**src/rtl/coin_dispenser_if.sv**
```systemverilog
// coin_dispenser_if -- refund request / coin-line bundle for coin_dispenser.
//
// Signals:
//   start, amount   request side (driven by the requester)
//   abort           cancel request (COIN_DISPENSER_ABORT_EN builds only)
//   busy            refund in progress
//   D, N            one-cycle dime / nickel pulses
//   done, err       one-cycle completion pulse, err marks a rejected or
//                   aborted refund
//
// Modports: master = requester / coin receiver, slave = coin_dispenser.
interface coin_dispenser_if #(
  parameter int AMT_W = 8
);
  logic             start;
  logic [AMT_W-1:0] amount;
  logic             busy;
  logic             D;
  logic             N;
  logic             done;
  logic             err;
`ifdef COIN_DISPENSER_ABORT_EN
  logic             abort;
`endif

  modport master (
`ifdef COIN_DISPENSER_ABORT_EN
    output abort,
`endif
    output start, amount,
    input  busy, D, N, done, err
  );

  modport slave (
`ifdef COIN_DISPENSER_ABORT_EN
    input  abort,
`endif
    input  start, amount,
    output busy, D, N, done, err
  );
endinterface

```
**src/rtl/coin_dispenser.sv**
```systemverilog
// coin_dispenser -- change-return transmitter.
//
// Takes a refund amount in cents and emits a serial stream of one-cycle
// dime (D) and nickel (N) pulses, dimes first, with GAP idle cycles after
// every coin. Amounts that are not a multiple of 5 are rejected with no
// coins and a done+err pulse.
//
// Parameters:
//   AMT_W  width of the refund amount
//   GAP    idle cycles after each coin pulse (0..15)
//
// Ports:
//   clk        clock, rising edge
//   reset      asynchronous, active-high
//   bus        coin_dispenser_if.slave (start/amount/abort in,
//              busy/D/N/done/err out, all outputs registered)
//   state_dbg  current FSM state (0 IDLE, 1 ISSUE, 2 GAPWAIT, 3 DONE)
//
// Handshake: a refund is accepted on the rising edge where the FSM is IDLE
// and start=1; amount is captured on that edge and busy rises with it.
// start is ignored while busy=1. busy stays high through the done cycle and
// falls on the following edge; the next request is taken from IDLE.
//
// Optional feature (macro COIN_DISPENSER_ABORT_EN): adds bus.abort. An abort
// sampled while a refund is in ISSUE or GAPWAIT ends it with done=err=1 on
// that edge. abort has no effect in IDLE, so start wins there.
module coin_dispenser #(
  parameter int AMT_W = 8,
  parameter int GAP   = 1
) (
  input  logic                  clk,
  input  logic                  reset,
  coin_dispenser_if.slave       bus,
  output logic [1:0]            state_dbg
);

  typedef enum logic [1:0] {
    IDLE    = 2'd0,
    ISSUE   = 2'd1,
    GAPWAIT = 2'd2,
    DONE_ST = 2'd3
  } state_t;

  // GAPWAIT is entered on the coin edge and left after GAP edges, so the
  // counter starts at GAP-1 and the exit happens when it reads zero.
  localparam logic [3:0] GAP_LOAD = (GAP > 0) ? 4'(GAP - 1) : 4'd0;
  localparam logic [AMT_W-1:0] DIME   = AMT_W'(10);
  localparam logic [AMT_W-1:0] NICKEL = AMT_W'(5);

  state_t           state, state_n;
  logic [AMT_W-1:0] rem, rem_n;
  logic             bad, bad_n;
  logic [3:0]       gap_cnt, gap_cnt_n;
  logic             busy_n, d_n, n_n, done_n, err_n;

  always_ff @(posedge clk or posedge reset) begin
    if (reset) begin
      state    <= IDLE;
      rem      <= '0;
      bad      <= 1'b0;
      gap_cnt  <= 4'd0;
      bus.busy <= 1'b0;
      bus.D    <= 1'b0;
      bus.N    <= 1'b0;
      bus.done <= 1'b0;
      bus.err  <= 1'b0;
    end else begin
      state    <= state_n;
      rem      <= rem_n;
      bad      <= bad_n;
      gap_cnt  <= gap_cnt_n;
      bus.busy <= busy_n;
      bus.D    <= d_n;
      bus.N    <= n_n;
      bus.done <= done_n;
      bus.err  <= err_n;
    end
  end

  always_comb begin
    state_n   = state;
    rem_n     = rem;
    bad_n     = bad;
    gap_cnt_n = gap_cnt;
    busy_n    = bus.busy;
    d_n       = 1'b0;
    n_n       = 1'b0;
    done_n    = 1'b0;
    err_n     = 1'b0;

    case (state)
      IDLE: begin
        if (bus.start) begin
          state_n = ISSUE;
          rem_n   = bus.amount;
          bad_n   = (bus.amount % NICKEL) != '0;
          busy_n  = 1'b1;
        end
      end

      ISSUE: begin
        if (bad || rem == '0) begin
          done_n  = 1'b1;
          err_n   = bad;
          state_n = DONE_ST;
        end else begin
          // rem is a nonzero multiple of 5 here, so below 10 means exactly 5.
          if (rem >= DIME) begin
            d_n   = 1'b1;
            rem_n = rem - DIME;
          end else begin
            n_n   = 1'b1;
            rem_n = rem - NICKEL;
          end
          if (GAP == 0) begin
            state_n = ISSUE;
          end else begin
            state_n   = GAPWAIT;
            gap_cnt_n = GAP_LOAD;
          end
        end
      end

      GAPWAIT: begin
        if (gap_cnt == 4'd0) begin
          state_n = ISSUE;
        end else begin
          gap_cnt_n = gap_cnt - 4'd1;
        end
      end

      DONE_ST: begin
        state_n = IDLE;
        busy_n  = 1'b0;
        bad_n   = 1'b0;
      end

      default: begin
        state_n = IDLE;
        busy_n  = 1'b0;
      end
    endcase

`ifdef COIN_DISPENSER_ABORT_EN
    // A pulse raised on an earlier edge already ends by itself; here only
    // the coin that would start on this edge is suppressed.
    if (bus.abort && (state == ISSUE || state == GAPWAIT)) begin
      d_n     = 1'b0;
      n_n     = 1'b0;
      done_n  = 1'b1;
      err_n   = 1'b1;
      state_n = DONE_ST;
    end
`endif
  end

  assign state_dbg = state;

endmodule

```
**src/flat_wrapper.sv**
```systemverilog
// flat-port wrapper written by rule: the top's interface ports become plain ports
module coin_dispenser_flat 
#(
  parameter int AMT_W = 8,
  parameter int GAP   = 1
)
  (clk, reset, state_dbg, bus_start, bus_amount, bus_busy, bus_D, bus_N, bus_done, bus_err);
  coin_dispenser_if #(.AMT_W(AMT_W)) bus_i ();
  input  logic clk;
  input  logic reset;
  output logic [1:0] state_dbg;
  input wire logic [$bits(bus_i.start)-1:0] bus_start;
  input wire logic [$bits(bus_i.amount)-1:0] bus_amount;
  output wire logic [$bits(bus_i.busy)-1:0] bus_busy;
  output wire logic [$bits(bus_i.D)-1:0] bus_D;
  output wire logic [$bits(bus_i.N)-1:0] bus_N;
  output wire logic [$bits(bus_i.done)-1:0] bus_done;
  output wire logic [$bits(bus_i.err)-1:0] bus_err;
  assign bus_i.start = bus_start;
  assign bus_i.amount = bus_amount;
  assign bus_busy = bus_i.busy;
  assign bus_D = bus_i.D;
  assign bus_N = bus_i.N;
  assign bus_done = bus_i.done;
  assign bus_err = bus_i.err;
  coin_dispenser #(.AMT_W(AMT_W), .GAP(GAP)) u_core (.clk(clk), .reset(reset), .bus(bus_i), .state_dbg(state_dbg));
endmodule
```
**config.mk**
```make
export PLATFORM = ihp-sg13g2
export DESIGN_NAME = coin_dispenser_flat
export DESIGN_NICKNAME = d
export VERILOG_FILES = /design/src/rtl/coin_dispenser_if.sv /design/src/rtl/coin_dispenser.sv /design/src/flat_wrapper.sv
export SDC_FILE = /design/constraint.sdc
export NUM_CORES = 1
export LEC_CHECK = 0
export BUFFER_PORTS_ARGS = -buffer_cell sg13g2_buf_4
export CAP_MARGIN = 15
export CORE_UTILIZATION = 66
export CTS_BUF_LIST = sg13g2_buf_2
export CTS_CLUSTER_SIZE = 5
export DETAILED_ROUTE_END_ITERATION = 7
export PLACE_DENSITY_LB_ADDON = 0.2
export SYNTH_ARGS = -nofsm -noshare
export SYNTH_HDL_FRONTEND = slang
export SYNTH_SLANG_ARGS = --single-unit
```
**constraint.sdc**
```tcl
create_clock -name clk -period 3.55 [get_ports clk]
set_clock_uncertainty 0.1 [all_clocks]
set_input_delay 0.71 -clock clk [delete_from_list [all_inputs] [get_ports clk]]
set_output_delay 0.71 -clock clk [all_outputs]
set_load 0.01 [all_outputs]
```
* Yosys cells after proc, flatten, opt, wreduce, memory -nomap -nowiden
Cells that the tools add are included.
** Storage, ports and cells
- Register bits after elaboration :: 20
- Bits in latches :: 0
- Memory bits (writable) :: 0
- ROM bits :: 0
- Output and inout bits :: 7
- Logic and storage cells :: 58
- Memories kept :: 0
** Operators by class
- Add/sub/neg operators :: 3
- $mul :: 0
- Divide/modulo/power cells :: 1
- Order comparisons :: 1
- Equal/unequal tests :: 7
- Shift-type cells :: 0
- Multiplexer cells :: 25
- Bitwise operators :: 0
- Reduce and logical (&&, ||, !) cells :: 12
** Operator list (count)
- two-way mux 8 bit :: 3
- one-hot mux 8 bit (2 select lines) :: 1
- two-way mux 1 bit :: 13
- >= comparator 8 x 4 -> 1 bit (second input constant) :: 1
- logical NOT 8 bit :: 1
- modulo 8 x 3 -> 8 bit (second input constant) :: 1
- two-way mux 4 bit :: 2
- one-hot mux 2 bit (4 select lines) :: 1
- one-hot mux 4 bit (2 select lines) :: 1
- nonzero test 8 bit :: 1
- subtractor 8 x 3 -> 8 bit (second input constant) :: 1
- subtractor 8 x 4 -> 8 bit (second input constant) :: 1
- inequality test 2 bit (second input constant) :: 3
- AND reduction 3 bit :: 2
- nonzero test 2 bit :: 3
- equality test 2 bit (second input constant) :: 2
- logical NOT 4 bit :: 1
- two-way mux 2 bit :: 2
- one-hot mux 1 bit (2 select lines) :: 2
- AND reduction 2 bit :: 2
- subtractor 4 x 1 -> 4 bit (second input constant) :: 1
- equality test 2 x 1 -> 1 bit (second input constant) :: 1
- logical NOT 2 bit :: 1
- inequality test 2 x 1 -> 1 bit (second input constant) :: 1
- logical OR 1 bit :: 1

* Logic depth before layout (Yosys ltp)
Gate-level depths: netlist (run 1).
- Word-level depth :: 4
- Mapped depth :: 8

* Worst setup path after synthesis (run 1)
OpenSTA, ideal clock, no wires.
- Kind :: input-to-reg
- Start :: input port bus_amount[3]
- End :: register u_core.bad
- Arrival time :: 1.468 ns
- Required time :: 3.312 ns
- Slack :: 1.844 ns
- Cell stages on the path :: 7
- Buffers on the path :: 1
- Cell sequence :: buf_8 > nor2_2 > or3_1 > a21oi_1 > or4_1 > and3_1 > a221oi_1
** Between the ends
- Longest elaborated chain between the ends :: 4
** Ends and longest elaborated chain
- from (decl) :: line flat_wrapper.sv:13 : input wire logic [$bits(bus_i.amount)-1:0] bus_amount;
- modulo 8 x 3 -> 8 bit :: line coin_dispenser.sv:96 : bad_n = (bus.amount % NICKEL) != '0;
- nonzero test 8 bit :: line coin_dispenser.sv:96
- two-way mux 1 bit :: line coin_dispenser.sv:93 : if (bus.start) begin
- one-hot mux 1 bit (2 select lines) :: line coin_dispenser.sv:91 : case (state)
- to (signal assigned) :: line coin_dispenser.sv:70 : bad <= bad_n;
- to (decl) :: line coin_dispenser.sv:52 : logic bad, bad_n;
No other way between the ends. The select of a mux whose other input is x is not followed.
A chain may end at the register's enable or synchronous reset.

* Final worst setup path (run 1)
- Start :: input port bus_amount[7]
- End :: register u_core.bad
The elaborated chain is that of the path after synthesis.

==> out/results.tsv, run 1 <==
metric	value	unit
floorplan.initialDensity	68.4	%
worst_pin_slew	0.288	ns
dr_wl_metal4	344	um
cp-start-kind	input port	
fin_nets	251	
cts-root-buf	buf_2	
synth.distinct_cells	34	
wl_per_cell	22.3	um
antenna_cells	0	
fillCellCount	198	
synthTopCellsByArea	dfrbpq_1, o21ai_1, a21oi_1, nand3_1, nor2_1	
min_path_type	register to register	
grt_pass1_vias	1581	
antenna_found_initial	0	
synth_comb_area_leader	simple AND/OR/NAND/NOR gates	
port_buffers	17	
multi_input_area	0.00169	sq mm
cellPowerDensity	289	mW/mm^2
grt_max_degree	9	
core_area	0.00423	sq mm
cts_setup_buffers	0	
routed_wirelength	5.31	mm
rsz0062_at_grt	no	
drtIter0Drc	143	
wl_metal3	2.39	mm
grt_pass1_wl	8.96	mm
track_usage	7.44	%
crit_fanout	8	
place.gp.congestion	0.478	
fin_crit_sh	53.5	%
die-area	0.0102	sq mm
vias	1625	
pin_count	18	
worstPathRequired	3.50	ns
synthFlopType	dfrbpq_1	
synth_top_area_cell	dfrbpq_1	
synthMuxAreaShare	3.14	%
max_freq	0.527	GHz
ir_worst_vdd	3840	uV
period_needed	1.90	ns
cp.arrival	1.85	ns
tap_cells	0	
dr.pass1.iters	4	
synthToLayoutAreaGrowth	8.85	%
fin_util	74.5	%
synthesis.area	0.00289	sq mm
dp_hpwl	4.17	mm
worstReg2RegStart	u_core.rem[3]$_DFFE_PP0P_	
worstSetupPathType	input port to register	
gr-total-overflow	0	
ys_warn_count	1	
synth-xor-area-share	2.01	%
ys_seq_area_share	33.9	%
ys_ff_latch	20	
cts_buffers	5	
drv_cap	0	
synth_simple_gate_area_share	29.9	%
drv_fanout	0	
seqCellArea	980	sq um
maxSlewViolCount	0	
clock_sinks	20	
place_ws	1.46	ns
startpoint	bus_amount[7]	
setup_ws	1.65	ns
drt.antenna.violating_nets	0	
metal2Wirelength	2.57	mm
final_hold_viol_count	0	
placementRows	17	
cts.repair.resized	0	
min_from	u_core.gap_cnt[3]$_DFFE_PP0P_	
clk_pin_slew	0.05	ns
yosys.area.top_type_share	33.9	%
viasPerCell	6.83	
syn_nets	224	
status	complete, no violations	
p_leak	87.0	nW
setup_viol	0	
drive_gt1_share	11.3	%
htreeDepth	2	
tns	0	ns
die-width	101	um
holdBufCountCts	0	
cts_tree	built	
drc_errors	0	
clock_latency	0.19	ns
die_h	101	um
maxSlewHeadroom	88.5	%
synth_compound_area_share	23.3	%
synth.avg_cell_area	13.6	sq um
postSynthCellCount	213	
cts_buffer_depth	2	
critPathCaptureType	register	
[sequential cells by signal (all words and copies together) (netlist names)]
name and cells:
u_core.bus.N 1, u_core.bad 1, u_core.gap_cnt 4, u_core.bus.busy 1, u_core.rem 8, u_core.bus.err 1, u_core.bus.D 1, u_core.bus.done 1
u_core.state_dbg 2
[through the flow]
stage          hold WS [ns]  total power [W]  area [sq um]  instances
6_report              0.184         0.000909          3150        238
5_1_grt               0.218         0.000965          3150        238
3_3_place_gp          0.169         0.000817          3100        233
2_1_floorplan         0.158         0.000722          2890        213
4_1_cts               0.187         0.000907          3150        238
3_5_place_dp          0.172         0.000834          3100        233
[power breakdown]
group | switching [W] | internal, W
logic | 0.000212 | 0.000156
clock network | 0.0000448 | 0.0000280
registers | 0.0000504 | 0.000417
total | 0.000307 | 0.000601
[synthesized netlist by cell type, types with 6 or more instances]
master and n:
a21o_1 8, a21oi_1 19, a221oi_1 6, and2_1 8
buf_2 6, dfrbpq_1 20, inv_1 10, nand2_1 10
nand2b_1 9, nand3_1 14, nor2_1 14, nor2b_1 9
nor3_1 6, o21ai_1 31
[cell type report]
cell class | count | share of cell area [%]
clock buffers | 5 | 1.44
inverters | 11 | 1.96
multi-input cells | 168 | 53.7
flip-flops and latches | 20 | 31.1
repair buffers | 34 | 11.8
[layout by cell type, fill, tap and decap left out, types with 4 or more instances in the layout]
cell      netlist  routed
buf_4           2      17
inv_1          10      10
mux2_1          5       5
buf_2           6       5
nor2_1         14      14
nand3_1        14      14
nor2b_1         9       9
nor3_1          6       6
nand2b_1        9       9
nand3b_1        4       4
a21oi_1        19      19
nand2_1        10      10
buf_1           4      17
and2_1          8       8
a221oi_1        6       6
dfrbpq_1       20      20
a21o_1          8       8
o21ai_1        31      31
[layer usage]
metal   up-vias  global-route usage (%)  part of all wire (%)
Metal1      822                       -                     -
Metal2      722                    18.7                    48
Metal3       81                    11.7                    45
Metal4        0                   0.378                   6.5
Metal5        -                       0                     0
[worst paths after layout]
| path | end | slack, ns | cells past startpoint |
|---|---|---|---|
| max | u_core.bad$_DFFE_PP0P_ | 1.65 | 9 |
| min | u_core.gap_cnt[3]$_DFFE_PP0P_ | 0.18 | 2 |
| max reg2reg | u_core.rem[7]$_DFFE_PP0P_ | 2.09 | 7 |
| min reg2reg | u_core.gap_cnt[3]$_DFFE_PP0P_ | 0.18 | 2 |
| max in group asynchronous | u_core.rem[3]$_DFFE_PP0P_ | 2.25 | 3 |
| min in group asynchronous | u_core.gap_cnt[3]$_DFFE_PP0P_ | 0.79 | 2 |
[kinds of logic after synthesis]
logic type | count (synthesis)
multiplexers | 5
flip-flops | 20
AO/OA/AOI/OAI | 67
AND/OR/NAND/NOR | 92
buffers and inverters | 25
XOR/XNOR | 4
[worst max-delay path, stage by stage]
cell      delay (ns)
buf_4           0.07
buf_1           0.15
buf_1           0.19
nand3b_1        0.17
mux2_1          0.15
o21ai_1         0.09
or4_1           0.13
nor4_1          0.05
a221oi_1        0.13
Power figures use the tool's default switching activity.
==> run 2: changes to the inputs <==
--- a/config.mk
+++ b/config.mk
@@ -7,7 +7,7 @@
 export LEC_CHECK = 0
 export BUFFER_PORTS_ARGS = -buffer_cell sg13g2_buf_4
 export CAP_MARGIN = 15
-export CORE_UTILIZATION = 66
+export CORE_UTILIZATION = 61
 export CTS_BUF_LIST = sg13g2_buf_2
 export CTS_CLUSTER_SIZE = 5
 export DETAILED_ROUTE_END_ITERATION = 7
==> constraint.sdc (replaced) <==
create_clock -name clk -period 1.9 [get_ports clk]
set_clock_uncertainty 0.1 [all_clocks]
set_input_delay 0.38 -clock clk [delete_from_list [all_inputs] [get_ports clk]]
set_output_delay 0.38 -clock clk [all_outputs]
set_load 0.01 [all_outputs]
==> run 2 against run 1 <==
  * Final cell count rose by 1.3%
  * Worst hold slack better by 0.012 ns
  * Critical path depth shrank 1
  * Register-to-register slack worse by 1.6 ns
  * Die area increased by 5.3%
  * Via count grew 1.4%
  * Worst setup slack lost 1.2 ns
  * Global-route usage grew 0.27 points
  * Critical path type unchanged
  * Largest cell class unchanged
==> out/results.tsv, run 2 (synthesis gave the netlist of run 1 again) <==
metric	value	unit	change
min_path_type	register to register		unchanged
track_usage	7.71	%	was 7.44%
cts_tree	built		unchanged
worstSetupPathType	input port to register		unchanged
p_leak	90.5	nW	was 87.0 nW
cpMostUsedCell	a221oi_1		was buf_1
cts_setup_buffers	0		unchanged
tap_cells	0		unchanged
max_stage_delay	0.25	ns	was 0.19 ns
clock_latency	0.19	ns	about the same
viasPerCell	6.83		about the same
period_needed	1.45	ns	
place_ws	0.276	ns	was 1.46 ns
place.gp.congestion	0.515		was 0.478
cts_buffers	5		unchanged
drive_gt1_share	11.2	%	was 11.3%
pin_count	18		unchanged
clock_sinks	20		unchanged
tns	0	ns	unchanged
status	complete, no violations		unchanged
antenna_cells	0		unchanged
crit_path_top_delay_cell	or4_1		was buf_1
die-width	104	um	was 101 um
dr.pass1.iters	4		unchanged
grt_max_degree	9		unchanged
grt_pass1_wl	9.40	mm	was 8.96 mm
drv_cap	0		unchanged
cellPowerDensity	540	mW/mm^2	was 289 mW/mm^2
final_common_cell	o21ai_1		unchanged
die-area	0.0108	sq mm	was 0.0102 sq mm
cts.repair.resized	0		unchanged
drc_errors	0		unchanged
fin_crit_sh	76.1	%	
htreeDepth	2		unchanged
drv_fanout	0		unchanged
cts-root-buf	buf_2		unchanged
drtIter0Drc	89		was 143
maxSlewViolCount	0		unchanged
antenna_found_initial	0		unchanged
routed_wirelength	5.65	mm	was 5.31 mm
path_buf_inv	2		was 3
floorplan.initialDensity	66.0	%	was 68.4%
rsz0062_at_grt	no		unchanged
power.total	0.00171	W	was 0.000909 W
die_h	104	um	was 101 um
path_depth	8		was 9
worstPathRequired	1.85	ns	was 3.50 ns
port_buffers	17		unchanged
grt_pass1_vias	1559		was 1581
cts_buffer_depth	2		unchanged
worst_pin_slew	0.330	ns	was 0.288 ns
gr-total-overflow	0		unchanged
cp.arrival	1.40	ns	was 1.85 ns
setup_viol	0		unchanged
clk_pin_slew	0.06	ns	was 0.05 ns
worstPathCellList	buf_4 > buf_1 > nand2b_1 > nand3_1 > a221oi_1 > or4_1 > and3_1 > a221oi_1		was buf_4 > buf_1 > buf_1 > nand3b_1 > mux2_1 > o21ai_1 > or4_1 > nor4_1 > a221oi_1
core_area	0.00438	sq mm	was 0.00423 sq mm
vias	1647		was 1625
placementRows	17		unchanged
ir_worst_vdd	5500	uV	was 3840 uV
synthToLayoutAreaGrowth	9.60	%	was 8.85%
largest_reg_flops	8		unchanged
critPathCaptureType	register		unchanged
dp_hpwl	4.57	mm	was 4.17 mm
wl_per_cell	23.4	um	was 22.3 um
path_delay_family	simple AND/OR/NAND/NOR gates		was buffers and inverters
final_hold_viol_count	0		unchanged
setup_ws	0.454	ns	was 1.65 ns
maxSlewHeadroom	86.9	%	was 88.5%
top_register	u_core.rem		unchanged
fin_nets	254		was 251
reg2reg_depth	7		unchanged
mostFrequentLayoutCells	o21ai_1, buf_1, dfrbpq_1		was o21ai_1, dfrbpq_1, a21oi_1
max_freq	0.692	GHz	
holdBufCountCts	0		unchanged
cp-start-kind	input port		unchanged
hold_depth	2		unchanged
crit_fanout	6		was 8
drt.antenna.violating_nets	0		unchanged
==> run 2: cell count changes in the layout (fill, tap and decap cells not counted), sizes merged <==
cell	before	now
buf	39	42
==> run 2: worst paths after layout <==
check                      slack [ns]                       endpoint                     startpoint
hold / removal                   0.20  u_core.gap_cnt[3]$_DFFE_PP0P_  u_core.gap_cnt[3]$_DFFE_PP0P_
min in group asynchronous        0.38      u_core.rem[6]$_DFFE_PP0P_                          reset
setup / recovery                 0.45         u_core.bad$_DFFE_PP0P_                  bus_amount[2]
max in group asynchronous        1.02      u_core.rem[4]$_DFFE_PP0P_                          reset
hold reg to reg                  0.20  u_core.gap_cnt[3]$_DFFE_PP0P_  u_core.gap_cnt[3]$_DFFE_PP0P_
setup reg to reg                 0.48      u_core.rem[0]$_DFFE_PP0P_      u_core.rem[6]$_DFFE_PP0P_
==> run 2: cell type report <==
cell class	instances	area, sq um
Clock buffer	5	45.4
Fill cell	230	1210
Inverter	11	61.7
Multi-Input combinational cell	168	1690
Sequential cell	20	980
Timing Repair Buffer	37	392
==> run 2: report_power, final <==
part	total, W	internal [W]	switching, W
sequential	0.000869	0.000780	0.0000887
combinational	0.000706	0.000299	0.000407
clock	0.000135	0.0000523	0.0000830
==> run 2: through the flow <==
step                cell area (sq um)  util [%]  cells  hold slack [ns]
finish                           3170      72.3    241            0.196
global route                     3170      72.3    241            0.218
detailed placement               3120      71.3    236            0.177
CTS                              3170      72.3    241            0.193
global placement                 3120      71.3    236            0.168
floorplan                        2890         -    213            0.158
==> run 2: worst reg2reg max path: stages (launching register included) <==
cell and delay (ns):
dfrbpq_1 0.23, nor2_1 0.15, nand4_1 0.22, nand3_1 0.11, a21oi_1 0.22, buf_1 0.16, o21ai_1 0.06, a22oi_1 0.07
==> run 2: per-layer routing <==
layer	vias up	wire length, um	GRT usage [%]
Metal1	827	-	-
Metal2	757	2780	19.5
Metal3	61	2580	12.2
Metal4	2	266	0.0905
Metal5	-	29	0
==> run 3: changes to the inputs <==
--- a/config.mk
+++ b/config.mk
@@ -7,7 +7,7 @@
 export LEC_CHECK = 0
 export BUFFER_PORTS_ARGS = -buffer_cell sg13g2_buf_4
 export CAP_MARGIN = 15
-export CORE_UTILIZATION = 61
+export CORE_UTILIZATION = 55
 export CTS_BUF_LIST = sg13g2_buf_2
 export CTS_CLUSTER_SIZE = 5
 export DETAILED_ROUTE_END_ITERATION = 7
==> constraint.sdc (replaced) <==
create_clock -name clk -period 1.2 [get_ports clk]
set_clock_uncertainty 0.1 [all_clocks]
set_input_delay 0.24 -clock clk [delete_from_list [all_inputs] [get_ports clk]]
set_output_delay 0.24 -clock clk [all_outputs]
set_load 0.01 [all_outputs]
==> run 3 against run 2 <==
  * Design area rose by 20%
  * First-iteration DRC count grew to 2.8 times the previous value
  * Flip-flop and latch count is the same
  * Sequential share of layout area fell by 4.9 points
  * Final cell count up 24%
  * Critical path type is now register to register
  * Highest routed layer is now Metal4
==> out/results.tsv, run 3 (synthesis gave the netlist of run 1 again) <==
metric	value	unit	change
status	complete, no violations		unchanged
worstReg2RegStart	u_core.rem[1]$_DFFE_PP0P_		was u_core.rem[6]$_DFFE_PP0P_
worstPathRequired	1.17	ns	was 1.85 ns
die-width	107	um	was 104 um
dr_wl_metal4	864	um	was 266 um
path_buf_inv	1		was 2
htreeDepth	2		unchanged
dp_hpwl	5.20	mm	was 4.57 mm
grt_pass1_vias	1788		was 1559
ff2ff_setup_slack	0.005	ns	was 0.48 ns
rsz0062_at_grt	yes		was no
min_path_type	register to register		unchanged
clock_sinks	20		unchanged
gr-total-overflow	0		unchanged
drv_fanout	0		unchanged
holdBufCountCts	0		unchanged
reg2reg_depth	7		unchanged
period_needed	1.20	ns	
largest_reg_flops	8		unchanged
max_freq	0.837	GHz	
cp.arrival	1.17	ns	was 1.40 ns
drt.antenna.violating_nets	0		unchanged
fin_crit_sh	99.6	%	
final_common_cell	buf_1		was o21ai_1
worstPathCellList	o21ai_1 > buf_2 > and3_2 > and3_1 > nand3b_1 > o21ai_1 > o21ai_1		was buf_4 > buf_1 > nand2b_1 > nand3_1 > a221oi_1 > or4_1 > and3_1 > a221oi_1
cts_buffer_depth	2		unchanged
dr.pass1.iters	4		unchanged
reg2reg_to	u_core.rem[3]$_DFFE_PP0P_		was u_core.rem[0]$_DFFE_PP0P_
power.total	0.00305	W	was 0.00171 W
worst_pin_slew	0.186	ns	was 0.330 ns
place.gp.congestion	0.521		was 0.515
cts-root-buf	buf_2		unchanged
die-area	0.0116	sq mm	was 0.0108 sq mm
drtIter0Drc	248		was 89
critPathCaptureType	register		unchanged
cell_internal_pwr	0.00202	W	was 0.00113 W
min_from	u_core.gap_cnt[3]$_DFFE_PP0P_		unchanged
holdWs	0.198	ns	was 0.196 ns
wl_per_cell	22.7	um	was 23.4 um
seq_power_share	43.8	%	was 50.8%
antenna_cells	0		unchanged
p_comb_share	49.1	%	was 41.3%
die_h	107	um	was 104 um
track_usage	8.16	%	was 7.71%
drive_gt1_share	19.1	%	was 11.2%
viasPerCell	6.64		was 6.83
floorplan.initialDensity	59.0	%	was 66.0%
crit_fanout	5		was 6
placementRows	18		was 17
p_sw_share	33.9	%	was 33.8%
worstSetupPathType	register to register		was input port to register
max_stage_delay	0.20	ns	was 0.25 ns
grt_pass1_wl	10.6	mm	was 9.40 mm
cp-start-kind	register		was input port
drc_errors	0		unchanged
top_register	u_core.rem		unchanged
fin_nets	311		was 254
metal2Wirelength	3.24	mm	was 2.78 mm
final_hold_viol_count	0		unchanged
clk_pin_slew	0.06	ns	about the same
drv_cap	0		unchanged
ir_worst_vdd	8630	uV	was 5500 uV
core_area	0.00490	sq mm	was 0.00438 sq mm
grt_max_degree	9		unchanged
cts_tree	built		unchanged
p_switching	0.00104	W	was 0.000579 W
vias	1979		was 1647
mostFrequentLayoutCells	buf_1, o21ai_1, a21oi_1		was o21ai_1, buf_1, dfrbpq_1
cpMostUsedCell	o21ai_1		was a221oi_1
wl_metal3	2.66	mm	was 2.58 mm
p_leak	98.3	nW	was 90.5 nW
routed_wirelength	6.76	mm	was 5.65 mm
crit_path_top_delay_cell	dfrbpq_2		was or4_1
hold_depth	2		unchanged
maxSlewHeadroom	92.6	%	was 86.9%
port_buffers	17		unchanged
pin_count	18		unchanged
cts_buffers	5		unchanged
antenna_found_initial	0		unchanged
cellPowerDensity	805	mW/mm^2	was 540 mW/mm^2
fin_util	77.5	%	was 72.3%
tap_cells	0		unchanged
maxSlewViolCount	0		unchanged
fillCellCount	213		was 230
setup_viol	0		unchanged
clock_latency	0.19	ns	about the same
whs_endpoint	u_core.gap_cnt[3]$_DFFE_PP0P_		unchanged
synthToLayoutAreaGrowth	31.3	%	was 9.60%
path_delay_family	simple AND/OR/NAND/NOR gates		unchanged
pwr-share-clk	7.0	%	was 7.9%
[run 3: changes by cell type in the layout (fill, tap and decap cells not counted), sizes merged]
cell,delta
buf,+57
[run 3: worst register-to-register path, delay by kind of cell (launching register included)]
kind,cells,stage delay [ns]
buf+inv,1,0.13
compound gates,3,0.27
simple gates,3,0.37
flops,1,0.20
[run 3: final cells by class]
| class | count | area (sq um) | area share [%] |
|---|---|---|---|
| Sequential cell | 20 | 987 | 26.0 |
| Timing Repair Buffer | 94 | 978 | 25.8 |
| Inverter | 11 | 61.7 | 1.63 |
| Multi-Input combinational cell | 168 | 1720 | 45.4 |
| Clock buffer | 5 | 45.4 | 1.20 |
[run 3: power by group through the flow]
stage          Sequential (W)  Combinational (W)  Clock [W]
3_5_place_dp          0.00134            0.00133          0
4_1_cts               0.00133            0.00135   0.000223
3_3_place_gp          0.00133            0.00128          0
5_1_grt               0.00136            0.00165   0.000245
6_report              0.00134            0.00150   0.000215
2_1_floorplan         0.00137           0.000771          0
[run 3: how the worst max path moves through the flow]
stage	from	endpoint	slack, ns	cells after the start
after floorplan	bus_amount[7]	u_core.bad$_DFFE_PP0P_	-0.02	7
after global placement	bus_amount[7]	u_core.bad$_DFFE_PP0P_	-0.13	8
after detailed placement	bus_amount[2]	u_core.bad$_DFFE_PP0P_	-0.16	8
after CTS	u_core.rem[3]$_DFFE_PP0P_	u_core.gap_cnt[1]$_DFFE_PP0P_	0.008	7
after global routing	u_core.rem[4]$_DFFE_PP0P_	u_core.rem[4]$_DFFE_PP0P_	-0.07	7
final	u_core.rem[1]$_DFFE_PP0P_	u_core.rem[3]$_DFFE_PP0P_	0.005	7
[run 3: per-layer routing]
metal	vias to the layer above	GRT usage [%]	part of all wire [%]
Metal1	947	-	-
Metal2	877	22.3	48
Metal3	155	11.3	39
Metal4	0	0.554	13
Metal5	-	0	0
[run 3: what timing repair did]
item                                   CTS  global route
setup endpoints to repair                8            12
endpoints found under the hold margin    0             0
setup buffers                            1             8
pin swaps                                3            24
resized for setup                        0            25
[run 3: per-stage QoR]
stage	instance area (sq um)	worst slack, ns	setup TNS [ns]	std cells
after global placement	3530	-0.127	-0.127	284
after CTS	3580	0.00816	0	290
after floorplan	2910	-0.0244	-0.0244	213
after detailed placement	3530	-0.163	-0.171	284
final	3800	0.00468	0	298
after global routing	3800	-0.0697	-0.431	298
